`src/rtl/spi_send_arbiter_pkg.sv`:
```
// Shared types and constants for the SPI send-path stream arbiter.
package spi_send_arbiter_pkg;

    localparam int unsigned MAX_SRC  = 4;
    localparam int unsigned IDX_W    = $clog2(MAX_SRC);
    localparam logic [7:0]  HDR_BASE = 8'hA0;

    typedef enum logic [1:0] {
        ST_IDLE = 2'd0,
        ST_HDR  = 2'd1,
        ST_DATA = 2'd2
    } state_e;

endpackage

```
`src/rtl/spi_send_arbiter_if.sv`:
```
// Bundle of source/sink stream signals and status outputs of the arbiter.
interface spi_send_arbiter_if #(
    parameter int unsigned N_SRC = 4
);
    logic [N_SRC*8-1:0] s_axis_rdata;
    logic [N_SRC-1:0]   s_axis_rvalid;
    logic [N_SRC-1:0]   s_axis_rready;
    logic [N_SRC-1:0]   s_axis_rlast;
    logic [N_SRC-1:0]   src_enable;
    logic [7:0]         m_axis_rdata;
    logic               m_axis_rvalid;
    logic               m_axis_rready;
    logic               m_axis_rlast;
    logic               busy;
    logic [1:0]         grant_id;
    logic [15:0]        pkt_cnt;

    // slave: the arbiter's view
    modport slave (
        input  s_axis_rdata, s_axis_rvalid, s_axis_rlast, src_enable, m_axis_rready,
        output s_axis_rready, m_axis_rdata, m_axis_rvalid, m_axis_rlast,
               busy, grant_id, pkt_cnt
    );

    // master: the environment driving sources and sinking the merged stream
    modport master (
        output s_axis_rdata, s_axis_rvalid, s_axis_rlast, src_enable, m_axis_rready,
        input  s_axis_rready, m_axis_rdata, m_axis_rvalid, m_axis_rlast,
               busy, grant_id, pkt_cnt
    );
endinterface

```
`src/rtl/spi_send_arbiter_rr_arbiter.sv`:
```
// Combinational round-robin pick: first requester at or after ptr, modulo N.
module rr_arbiter
    import spi_send_arbiter_pkg::*;
#(
    parameter int unsigned N = 4
) (
    input  logic [N-1:0]     req,
    input  logic [IDX_W-1:0] ptr,
    output logic [IDX_W-1:0] gnt_idx,
    output logic             gnt_vld
);
    int unsigned idx;

    always_comb begin
        gnt_idx = '0;
        gnt_vld = 1'b0;
        idx     = 0;
        for (int unsigned k = 0; k < N; k++) begin
            idx = (32'(ptr) + k) % N;
            if (!gnt_vld && req[idx]) begin
                gnt_vld = 1'b1;
                gnt_idx = IDX_W'(idx);
            end
        end
    end
endmodule

```
`src/rtl/spi_send_arbiter.sv`:
```
// Packet-level round-robin merge of N_SRC byte streams, with optional source-ID header.
module spi_send_arbiter
    import spi_send_arbiter_pkg::*;
#(
    parameter int unsigned N_SRC  = 4,
    parameter bit          HDR_EN = 1'b1
) (
    input logic               axis_aclk,
    input logic               axis_areset,
    spi_send_arbiter_if.slave bus
);
    state_e           state_q, state_d;
    logic [IDX_W-1:0] grant_q, grant_d;
    logic [IDX_W-1:0] rr_ptr_q, rr_ptr_d;
    logic [15:0]      pkt_cnt_q, pkt_cnt_d;
    logic [N_SRC-1:0] req;
    logic [N_SRC-1:0] rready;
    logic [IDX_W-1:0] arb_idx;
    logic             arb_vld;
    logic [7:0]       sel_data, m_data;
    logic             sel_valid, sel_last;
    logic             m_valid, m_last, busy;

    assign req = bus.s_axis_rvalid & bus.src_enable;

    rr_arbiter #(.N(N_SRC)) u_rr (
        .req     (req),
        .ptr     (rr_ptr_q),
        .gnt_idx (arb_idx),
        .gnt_vld (arb_vld)
    );

    always_comb begin
        sel_data  = '0;
        sel_valid = 1'b0;
        sel_last  = 1'b0;
        for (int unsigned i = 0; i < N_SRC; i++) begin
            if (grant_q == IDX_W'(i)) begin
                sel_data  = bus.s_axis_rdata[i*8 +: 8];
                sel_valid = bus.s_axis_rvalid[i];
                sel_last  = bus.s_axis_rlast[i];
            end
        end
    end

    always_comb begin
        state_d   = state_q;
        grant_d   = grant_q;
        rr_ptr_d  = rr_ptr_q;
        pkt_cnt_d = pkt_cnt_q;
        rready    = '0;
        m_data    = '0;
        m_valid   = 1'b0;
        m_last    = 1'b0;
        busy      = 1'b0;
        case (state_q)
            ST_IDLE: begin
                if (arb_vld) begin
                    grant_d = arb_idx;
                    state_d = HDR_EN ? ST_HDR : ST_DATA;
                end
            end
            ST_HDR: begin
                busy    = 1'b1;
                m_data  = HDR_BASE | {{(8-IDX_W){1'b0}}, grant_q};
                m_valid = 1'b1;
                if (bus.m_axis_rready) state_d = ST_DATA;
            end
            ST_DATA: begin
                busy    = 1'b1;
                m_data  = sel_data;
                m_valid = sel_valid;
                m_last  = sel_last;
                for (int unsigned i = 0; i < N_SRC; i++) begin
                    if (grant_q == IDX_W'(i)) rready[i] = bus.m_axis_rready;
                end
                // src_enable is not consulted here: a granted packet always runs to its last beat
                if (sel_valid && bus.m_axis_rready && sel_last) begin
                    state_d   = ST_IDLE;
                    rr_ptr_d  = (grant_q == IDX_W'(N_SRC - 1)) ? '0 : grant_q + 1'b1;
                    pkt_cnt_d = pkt_cnt_q + 16'd1;
                end
            end
            default: state_d = ST_IDLE;
        endcase
    end

    always_ff @(posedge axis_aclk or posedge axis_areset) begin
        if (axis_areset) begin
            state_q   <= ST_IDLE;
            grant_q   <= '0;
            rr_ptr_q  <= '0;
            pkt_cnt_q <= '0;
        end else begin
            state_q   <= state_d;
            grant_q   <= grant_d;
            rr_ptr_q  <= rr_ptr_d;
            pkt_cnt_q <= pkt_cnt_d;
        end
    end

    assign bus.s_axis_rready = rready;
    assign bus.m_axis_rdata  = m_data;
    assign bus.m_axis_rvalid = m_valid;
    assign bus.m_axis_rlast  = m_last;
    assign bus.busy          = busy;
    assign bus.grant_id      = grant_q;
    assign bus.pkt_cnt       = pkt_cnt_q;
endmodule

```
`src/flat_wrapper.sv`:
```
// flat-port wrapper written by rule: the top's interface ports become plain ports
module spi_send_arbiter_flat import spi_send_arbiter_pkg::*;
#(
    parameter int unsigned N_SRC  = 4,
    parameter bit          HDR_EN = 1'b1
)
  (axis_aclk, axis_areset, bus_s_axis_rdata, bus_s_axis_rvalid, bus_s_axis_rlast, bus_src_enable, bus_m_axis_rready, bus_s_axis_rready, bus_m_axis_rdata, bus_m_axis_rvalid, bus_m_axis_rlast, bus_busy, bus_grant_id, bus_pkt_cnt);
  spi_send_arbiter_if #(.N_SRC(N_SRC)) bus_i ();
  input logic axis_aclk;
  input logic axis_areset;
  input wire logic [$bits(bus_i.s_axis_rdata)-1:0] bus_s_axis_rdata;
  input wire logic [$bits(bus_i.s_axis_rvalid)-1:0] bus_s_axis_rvalid;
  input wire logic [$bits(bus_i.s_axis_rlast)-1:0] bus_s_axis_rlast;
  input wire logic [$bits(bus_i.src_enable)-1:0] bus_src_enable;
  input wire logic [$bits(bus_i.m_axis_rready)-1:0] bus_m_axis_rready;
  output wire logic [$bits(bus_i.s_axis_rready)-1:0] bus_s_axis_rready;
  output wire logic [$bits(bus_i.m_axis_rdata)-1:0] bus_m_axis_rdata;
  output wire logic [$bits(bus_i.m_axis_rvalid)-1:0] bus_m_axis_rvalid;
  output wire logic [$bits(bus_i.m_axis_rlast)-1:0] bus_m_axis_rlast;
  output wire logic [$bits(bus_i.busy)-1:0] bus_busy;
  output wire logic [$bits(bus_i.grant_id)-1:0] bus_grant_id;
  output wire logic [$bits(bus_i.pkt_cnt)-1:0] bus_pkt_cnt;
  assign bus_i.s_axis_rdata = bus_s_axis_rdata;
  assign bus_i.s_axis_rvalid = bus_s_axis_rvalid;
  assign bus_i.s_axis_rlast = bus_s_axis_rlast;
  assign bus_i.src_enable = bus_src_enable;
  assign bus_i.m_axis_rready = bus_m_axis_rready;
  assign bus_s_axis_rready = bus_i.s_axis_rready;
  assign bus_m_axis_rdata = bus_i.m_axis_rdata;
  assign bus_m_axis_rvalid = bus_i.m_axis_rvalid;
  assign bus_m_axis_rlast = bus_i.m_axis_rlast;
  assign bus_busy = bus_i.busy;
  assign bus_grant_id = bus_i.grant_id;
  assign bus_pkt_cnt = bus_i.pkt_cnt;
  spi_send_arbiter #(.N_SRC(N_SRC), .HDR_EN(HDR_EN)) u_core (.axis_aclk(axis_aclk), .axis_areset(axis_areset), .bus(bus_i));
endmodule
```
`config.mk`:
```
export PLATFORM = asap7
export DESIGN_NAME = spi_send_arbiter_flat
export DESIGN_NICKNAME = d
export VERILOG_FILES = /design/src/rtl/spi_send_arbiter_pkg.sv /design/src/rtl/spi_send_arbiter_if.sv /design/src/rtl/spi_send_arbiter_rr_arbiter.sv /design/src/rtl/spi_send_arbiter.sv /design/src/flat_wrapper.sv
export SDC_FILE = /design/constraint.sdc
export NUM_CORES = 1
export LEC_CHECK = 0
export BUFFER_PORTS_ARGS = -buffer_cell BUFx2_ASAP7_75t_R
export CAP_MARGIN = 40
export CORE_ASPECT_RATIO = 1.5
export CORE_UTILIZATION = 45
export CORNER = WC
export CTS_CLUSTER_DIAMETER = 10
export CTS_CLUSTER_SIZE = 28
export DETAILED_ROUTE_END_ITERATION = 6
export HOLD_SLACK_MARGIN = 15.0
export PLACE_DENSITY = 0.71
export SETUP_SLACK_MARGIN = 15.0
export SYNTH_ARGS = -nofsm -noshare
export SYNTH_HDL_FRONTEND = slang
export SYNTH_SLANG_ARGS = --single-unit
```
`constraint.sdc`:
```
# times in ps, capacitances in fF
create_clock -name axis_aclk -period 790 [get_ports axis_aclk]
set_clock_uncertainty 5 [all_clocks]
set_input_delay 0 -clock axis_aclk [delete_from_list [all_inputs] [get_ports axis_aclk]]
set_output_delay 0 -clock axis_aclk [all_outputs]
set_load 2 [all_outputs]
```
After elaboration in Yosys (flattened, before gate mapping)
Cells that the tools add are included.
{ "totals": {"register_bits": 22, "output_inout_bits": 33, "in_bits": 47} }
{ "op_classes": {"n_eq_ne": 8, "reduce_logical": 14, "n_lt_le_gt_ge": 4, "n_mux": 42, "bitwise": 1, "add_sub_neg": 5} }
{ "op_table": {"columns": ["op", "count"], "rows": [
  ["$mux 8", 4],
  ["$mux 1", 22],
  ["$add 16x1->16 const B", 1],
  ["$mux 2", 8],
  ["$pmux 8 s2", 1],
  ["$lt 2x3->1 const B", 4],
  ["$bmux 1 s2", 4],
  ["$eq 2x2->1 const B", 3],
  ["$pmux 2 s3", 1],
  ["$logic_and 1x1->1", 5],
  ["$add 2x1->2 const B", 2],
  ["$add 2x2->2 const B", 2],
  ["$and 4x4->4", 1],
  ["$eq 2x1->1 const B", 2],
  ["$logic_not 2->1", 2],
  ["$mux 4", 1],
  ["$ne 2x1->1 const B", 2],
  ["$reduce_and 2->1", 2],
  ["$logic_not 1->1", 3],
  ["$reduce_and 3->1", 1],
  ["$ne 2x2->1 const B", 1],
  ["$pmux 1 s2", 1],
  ["$reduce_or 2->1", 1]
]} }

Longest topological paths before layout
Gate-level depths: netlist (run 1).
{ "logic_depth": {"depth_word": 15, "depth_mapped": 7, "depth_no_buf": 5} }

By module
From an unflattened synthesis (run 1), not the netlist that was laid out.
{ "unflattened": {"cells_unflattened": 211, "area_unflattened_um2": 25.369} }
{ "modules_own_cells": {"columns": ["module", "area_each_um2", "cells_per_inst", "n_inst"], "rows": [
  ["spi_send_arbiter", 24.174, 198, 1],
  ["rr_arbiter", 1.196, 13, 1]
]} }

Worst setup path after synthesis (run 1)
OpenSTA, ideal clock, no wires.
{ "synth_path": {"path_kind": "register to register", "startpoint": "register u_core.grant_q[0] (netlist: u_core.bus.grant_id[0])", "endpoint": "register u_core.pkt_cnt_q[8] (netlist: u_core.bus.pkt_cnt[8])", "path_stages_with_launch": 7, "setup_time_ps": 34.3, "slack_ps": 323.4, "path_buffers": 1, "arrival_time_ps": 427.3, "period_less_slack_ps": 466.6, "path_cell_list": "DFFASRHQNx1 -> INVx1 -> OA211x2 -> OR5x1 -> BUFx2 -> OR3x1 -> XNOR2x2"} }
{ "synth_via": {"elab_chain_cells": 8} }
{ "synth_rtl": {"columns": ["element", "line", "text"], "rows": [
  ["from (decl)", "spi_send_arbiter.sv:13", "logic [IDX_W-1:0] grant_q, grant_d;"],
  ["from (signal assigned)", "spi_send_arbiter.sv:96", "grant_q <= grant_d;"],
  ["$logic_not 2->1", "spi_send_arbiter.sv:38", "if (grant_q == IDX_W'(i)) begin"],
  ["$mux 1 (4 in series)", "spi_send_arbiter.sv:38", null],
  ["$logic_and 1x1->1", "spi_send_arbiter.sv:78", "if (sel_valid && bus.m_axis_rready && sel_last) begin"],
  ["$logic_and 1x1->1 (*)", "spi_send_arbiter.sv:78", null],
  ["$reduce_and 2->1 (no line) (*)", null, null],
  ["to (signal assigned)", "spi_send_arbiter.sv:98", "pkt_cnt_q <= pkt_cnt_d;"],
  ["to (decl)", "spi_send_arbiter.sv:15", "logic [15:0] pkt_cnt_q, pkt_cnt_d;"]
]} }
Every way passes the cells marked *; elsewhere a longest branch is shown, timed or not.
A chain may end at the register's enable or synchronous reset.

Worst setup path in the final report (run 1)
{ "layout_path": {"startpoint": "register u_core.grant_q[1] (netlist: u_core.bus.grant_id[1])", "endpoint": "output bus_m_axis_rdata[1]"} }
{ "layout_via": {"elab_chain_cells": 6} }
{ "layout_rtl": {"columns": ["element", "line", "text"], "rows": [
  ["$logic_not 2->1", "spi_send_arbiter.sv:38", null],
  ["$mux 8 (4 in series)", "spi_send_arbiter.sv:38", null],
  ["$pmux 8 s2 (*)", "spi_send_arbiter.sv:56", "case (state_q)"],
  ["to (decl)", "flat_wrapper.sv:17", "output wire logic [$bits(bus_i.m_axis_rdata)-1:0] bus_m_axis_rdata;"]
]} }
Marks and branches as above.

==> qor.yml, run 1 <==
timing:
  finalSetupViolations: 0
  maxSlewHeadroom_pct: 28.47
  slew_viol_final: 0
  final.period_utilization_pct: 78.31
  max_freq_ghz: 1.616
  worstMarginPinSlew_ps: 228.9
  holdWs_ps: 19.65
  min_period_ps: 618.7
  setup_ws_ps: 171.3
  finalHoldViolCount: 0
  tns_ps: 0
  rsz0062_at_grt: "no"
layout:
  mostFrequentLayoutCell: "BUFx2"
  stdcell_area_um2: 34.54
  fillers: 342
  syn_to_final_growth_pct: 32.42
  layout.nets: 362
  layout_common_cells: "95 x BUFx2, 33 x INVx1, 22 x DFFASRHQNx1, 22 x TIEHIx1, 20 x AO21x1"
  diodes: 0
  final_cells: 381
  drive_gt1_share_pct: 46.01
  utilization_pct: 61.12
logic_synthesis:
  syn_inst: 215
  synth-main-ff-cell: "DFFASRHQNx1"
  yosysWarnings: 1
  ys_seq_elements: 22
  synth.distinct_cells: 28
  async_flop_share_pct: 100.0
  syn_area_um2: 26.08
  yosysSeqAreaShare_pct: 31.97
  syn_avg_cell_area_um2: 0.1213
detailed_routing:
  wl_per_cell_um: 1.478
  via_per_inst: 5.864
  vias: 2234
  drt_wl_total_um: 563
  ant_nets: 0
  dr.pass1.iters: 2
  drtIter0Drc: 47
  drc: 0
grt:
  grt_overflow: 0
  grt_pass1_wl_um: 941
  grt_usage_pct: 7.707
  grt_pass1_vias: 2209
  grt_max_degree: 23
clock_tree:
  cts_tree: "built"
  htreeDepth: 1
  cts_sinks: 22
  cts_setup_buffers: 0
  clk_pin_slew_ps: 53
  clock_latency_ps: 68
  cts_root_buf: "BUFx2"
  cts_buffer_depth: 2
  cts_made_buffers: 3
worst_setup_path:
  reg2reg_from: "u_core.bus.grant_id[1]$_DFFE_PP0P_"
  reg2regPathDepth: 5
  critical_path.endpoint: "bus_m_axis_rdata[1]"
  crit_required_ps: 785
  path_class: "reg2out"
  crit_path_end_kind: "primary output"
  r2r_setup_slack_ps: 191
  worst_ep_arrival_time_ps: 614
  startpoint: "u_core.bus.grant_id[1]$_DFFE_PP0P_"
  startpoint_type: "flip-flop"
  cp_max_fo: 21
  reg2reg_to: "u_core.bus.pkt_cnt[6]$_DFFE_PP0P_"
floorplanning:
  io_pins: 80
  die_area_um2: 93.04
  die_x_um: 8.216
  die_h_um: 11.32
  core_um2: 56.51
  initial_utilization_pct: 46.16
  rows: 34
placement:
  dp_slack_ps: 196.8
  globalplace.congestion: 0.5516
  place_inst: 368
  port_buffers: 79
  dpl-instance-area_um2: 33.59
  dp_hpwl_um: 459.1
status:
  run_status: "completed"
hold_path:
  hold_path.class: "in2reg"
power:
  fin_total_pwr_uw: 152.0
  peakVddDrop_uv: 948.1
  leakage_nw: 321.5
  power_density_nw_per_um2: 4401
run:
  cap_violations: 0
power breakdown:
part / total, mW / switching, mW / internal, mW
Clock: 0.0102 / 0.00715 / 0.00309
Combinational: 0.0957 / 0.0453 / 0.0502
Sequential: 0.0461 / 0.0118 / 0.0342
layer usage:
metal	global-route usage [%]	vias to the layer above	wire length, um
M3	16.03	148	276
M6	0	0	0
M4	5.105	27	81
M7	0	-	0
M1	-	903	-
M2	14.45	1156	180
M5	2.198	0	26
timing repair:
| action | in CTS | in global routing |
|---|---|---|
| resized for setup | 0 | 0 |
| endpoints found under the hold margin | 26 | 0 |
| hold buffers | 10 | 0 |
| endpoints found under the setup margin | 0 | 0 |
critical path, stage by stage (launching register included):
cell,delay [ps]
DFFASRHQNx1,191
BUFx2,85
INVx1,80
AO21x1,53
OA211x2,48
AO32x1,46
BUFx2,36
synth_stat cells (all sizes together), types with 2 or more instances:
cell       instances  area, um^2
AND2              19       1.662
BUF               18       1.371
OR3               11      0.9623
OR2                7      0.6124
AND4               4      0.4082
OA21               2      0.2041
AO221              3      0.4374
AO32               4      0.4666
NOR2               2      0.1750
AO22               2      0.2624
OR5                6      0.6998
XNOR2             13       2.129
INV               33       1.443
OAI21              6      0.6998
OR4                8      0.8165
DFFASRHQN         22       8.340
AO21              20       1.750
AOI21              2      0.2333
NAND2             11      0.9623
AOI22              2      0.2916
AND3               7      0.6124
OA211             10       1.166
worst min path at each step:
stage               slack (ps)  cells past startpoint                            endpoint                 start
global route                18                      5  u_core.bus.grant_id[1]$_DFFE_PP0P_  bus_s_axis_rvalid[3]
global placement            23                      2       u_core.state_q[0]$_DFFE_PP0P_     bus_m_axis_rready
finish                      20                      5  u_core.bus.grant_id[1]$_DFFE_PP0P_  bus_s_axis_rvalid[3]
floorplan                  -13                      1       u_core.state_q[0]$_DFFE_PP0P_     bus_m_axis_rready
CTS                         16                      5  u_core.bus.grant_id[1]$_DFFE_PP0P_  bus_s_axis_rvalid[3]
detailed placement          24                      2       u_core.state_q[0]$_DFFE_PP0P_     bus_m_axis_rready
state kept, by name, summed over array words and instances (netlist names):
name and cells:
u_core.bus.pkt_cnt 16, u_core.bus.grant_id 2, u_core.state_q 2, u_core.rr_ptr_q 2
cell families (layout without fill, tap and decap cells):
family	after synthesis	in the layout	synth area share, %
xor+xnor	14	14	8.776
simple gates	75	75	26.50
buf+inv	51	128	10.79
flops	22	22	31.97
compound gates	52	52	21.80
other cells	1	22	0.1677
layout make-up:
class | count | area (um^2) | share of cell area [%]
clock buffers | 3 | 0.2187 | 0.6332
inverters | 33 | 1.443 | 4.179
multi-input cells | 141 | 14.89 | 43.10
flip-flops and latches | 22 | 8.340 | 24.15
well taps | 68 | 1.983 | 5.741
tie cells | 22 | 0.9623 | 2.786
repair buffers | 92 | 6.707 | 19.42
Power figures use the tool's default switching activity.
==> run 2, diff against run 1 <==
--- a/config.mk
+++ b/config.mk
@@ -14,7 +14,7 @@
 export CTS_CLUSTER_SIZE = 28
 export DETAILED_ROUTE_END_ITERATION = 6
 export HOLD_SLACK_MARGIN = 15.0
-export PLACE_DENSITY = 0.71
+export PLACE_DENSITY = 0.74
 export SETUP_SLACK_MARGIN = 15.0
 export SYNTH_ARGS = -nofsm -noshare
 export SYNTH_HDL_FRONTEND = slang
==> constraint.sdc (replaced) <==
# times in ps, capacitances in fF
create_clock -name axis_aclk -period 560 [get_ports axis_aclk]
set_clock_uncertainty 5 [all_clocks]
set_input_delay 0 -clock axis_aclk [delete_from_list [all_inputs] [get_ports axis_aclk]]
set_output_delay 0 -clock axis_aclk [all_outputs]
set_load 2 [all_outputs]
==> run 2 against run 1 <==
  * Combinational power is 48% higher
  * Sequential cell count stayed put
  * Clock power is 95% higher
  * Largest power group unchanged
==> qor.yml, run 2 (synthesized netlist as in run 1, its figures left out) <==
status:
  run_status: "completed"
worst_setup_path:
  cp_max_fo: 16  # -24%
  crit_family: "simple AND/OR/NAND/NOR gates"
  crit_buf_inv: 2  # -1
  slowest_stage: "DFFASRHQNx1"
  crit_path_end_kind: "flip-flop"
  path_class: "reg2reg"
  startpoint_type: "flip-flop"
  crit_required_ps: 601  # -184 ps
  path_cells: "BUFx3, NAND2x1, OA211x2, OR5x1, BUFx6f, OR4x1, XNOR2x2"
  cpPeakStageDelay_ps: 107  # -84 ps
  worst_ep_arrival_time_ps: 557  # -57 ps
detailed_routing:
  dr.pass1.iters: 3  # +1
  drt_wl_total_um: 585  # +3.9%
  via_per_inst: 5.785  # -1.3%
  wl_per_cell_um: 1.500  # +1.5%
  drtIter0Drc: 16  # -66%
  drc: 0  # unchanged
  vias: 2256  # +0.98%
  ant_nets: 0  # unchanged
timing:
  tns_ps: 0  # unchanged
  setup_ws_ps: 43.60  # -127.7 ps
  finalSetupViolations: 0  # unchanged
  max_freq_ghz: 1.936
  worstMarginPinSlew_ps: 148.9  # -80.01 ps
  finalHoldViolCount: 0  # unchanged
  final.period_utilization_pct: 92.21
  maxSlewHeadroom_pct: 53.48  # +25 points
  min_period_ps: 516.4
  rsz0062_at_grt: "no"
  slew_viol_final: 0  # unchanged
placement:
  port_buffers: 79  # unchanged
  dpl-instance-area_um2: 33.96  # +1.1%
  dp_hpwl_um: 478.7  # +4.3%
  globalplace.congestion: 0.5671  # +2.8%
  dp_slack_ps: 38.34  # -158.5 ps
floorplanning:
  die_x_um: 8.216  # unchanged
  die_area_um2: 93.04  # unchanged
  io_pins: 80  # unchanged
  die_h_um: 11.32  # unchanged
  initial_utilization_pct: 46.16  # unchanged
  core_um2: 56.51  # unchanged
  rows: 34  # unchanged
layout:
  largest_reg_flops: 16  # unchanged
  layout_common_cells: "101 x BUFx2, 32 x INVx1, 22 x DFFASRHQNx1, 22 x TIEHIx1, 20 x AO21x1"
  layout.nets: 370  # +2.2%
  stdcell_area_um2: 35.40  # +2.5%
  drive_gt1_share_pct: 47.83  # +1.8 points
  syn_to_final_growth_pct: 35.72
  mostFrequentLayoutCell: "BUFx2"
  diodes: 0  # unchanged
run:
  cap_violations: 0  # unchanged
power:
  switching_share_pct: 41.40  # -0.85 points
  power_density_nw_per_um2: 6325  # +44%
  seq_power_share_pct: 27.5  # -2.8 points
  peakVddDrop_uv: 1474  # +55%
  p_int_uw: 130.9  # +50%
  leakage_nw: 338.1  # +5.1%
  comb_power_share_pct: 63.6  # +0.6 points
  switchingPower_uw: 92.70  # +44%
  p_clk_share_pct: 8.9  # +2.2 points
clock_tree:
  cts_buffer_depth: 2  # unchanged
  cts_root_buf: "BUFx2"
  cts_made_buffers: 3  # unchanged
  cts_tree: "built"
  htreeDepth: 1  # unchanged
  clock_latency_ps: 70  # +2 ps
  clk_pin_slew_ps: 57  # +4 ps
  cts_sinks: 22  # unchanged
grt:
  grt_pass1_vias: 2371  # +7.3%
  grt_max_degree: 23  # unchanged
  grt_usage_pct: 8.276  # +0.57 points
  grt_overflow: 0  # unchanged
  grt_pass1_wl_um: 999  # +6.2%
hold_path:
  hold_path.class: "in2reg"
-- run 2: changes by cell type in the layout (fill, tap and decap cells not counted) --
cell and change:
BUFx2 +6, BUFx3 +1, BUFx6f +1, BUFx8 +1, INVx1 -1, INVx2 +1
-- run 2: stage by stage --
step / hold slack, ps / util, % / total power [mW] / std cells
floorplan: -12.95 / - / 0.1747 / 236
global placement: 23.08 / 60.09 / 0.2010 / 372
detailed placement: 23.71 / 60.09 / 0.2015 / 372
CTS: 20.02 / 62.64 / 0.2249 / 390
global route: 17.83 / 62.64 / 0.2353 / 390
finish: 20.42 / 62.64 / 0.2239 / 390
-- run 2: metal layers --
layer / vias to the layer above / routed length (um) / global-route usage (%)
M5: 0 / 15 / 2.011
M7: - / 0 / 0
M6: 0 / 0 / 0
M1: 923 / - / -
M2: 1181 / 183 / 14.68
M3: 127 / 300 / 17.83
M4: 25 / 86 / 5.956
-- run 2: layout make-up --
cell class,count,area (um^2)
multi-input cells,141,14.89
repair buffers,100,7.377
well taps,68,1.983
flip-flops and latches,22,8.340
tie cells,22,0.9623
inverters,33,1.458
clock buffers,4,0.3937
fillers,345,21.11
-- run 2: final timing paths --
check	start	endpoint	slack, ps	cells after the start
min in group asynchronous	axis_areset	u_core.rr_ptr_q[0]$_DFFE_PP0P_	23	5
max reg2reg	u_core.bus.grant_id[1]$_DFFE_PP0P_	u_core.bus.pkt_cnt[3]$_DFFE_PP0P_	44	7
min	bus_s_axis_rvalid[3]	u_core.bus.grant_id[1]$_DFFE_PP0P_	20	4
min reg2reg	u_core.bus.pkt_cnt[14]$_DFFE_PP0P_	u_core.bus.pkt_cnt[14]$_DFFE_PP0P_	103	2
max in group asynchronous	axis_areset	u_core.bus.pkt_cnt[0]$_DFFE_PP0P_	482	5
max	u_core.bus.grant_id[1]$_DFFE_PP0P_	u_core.bus.pkt_cnt[3]$_DFFE_PP0P_	44	7
-- run 2: timing repair --
item,in CTS,in global routing
hold buffers,12,0
hold endpoints to repair,26,0
resized for setup,1,0
setup buffers,2,0
setup endpoints to repair,8,0
-- run 2: power groups by stage --
stage          Clock, mW  Combinational [mW]  Sequential (mW)
3_5_place_dp           0               0.137           0.0646
3_3_place_gp           0               0.136           0.0645
5_1_grt           0.0215               0.151           0.0632
4_1_cts           0.0200               0.143           0.0617
6_report          0.0199               0.142           0.0616
2_1_floorplan          0               0.115           0.0594
-- run 2: tightest hold or removal path: stages --
cell and delay [ps]:
BUFx2 29, AO32x1 37, AO21x1 27, AO32x1 35
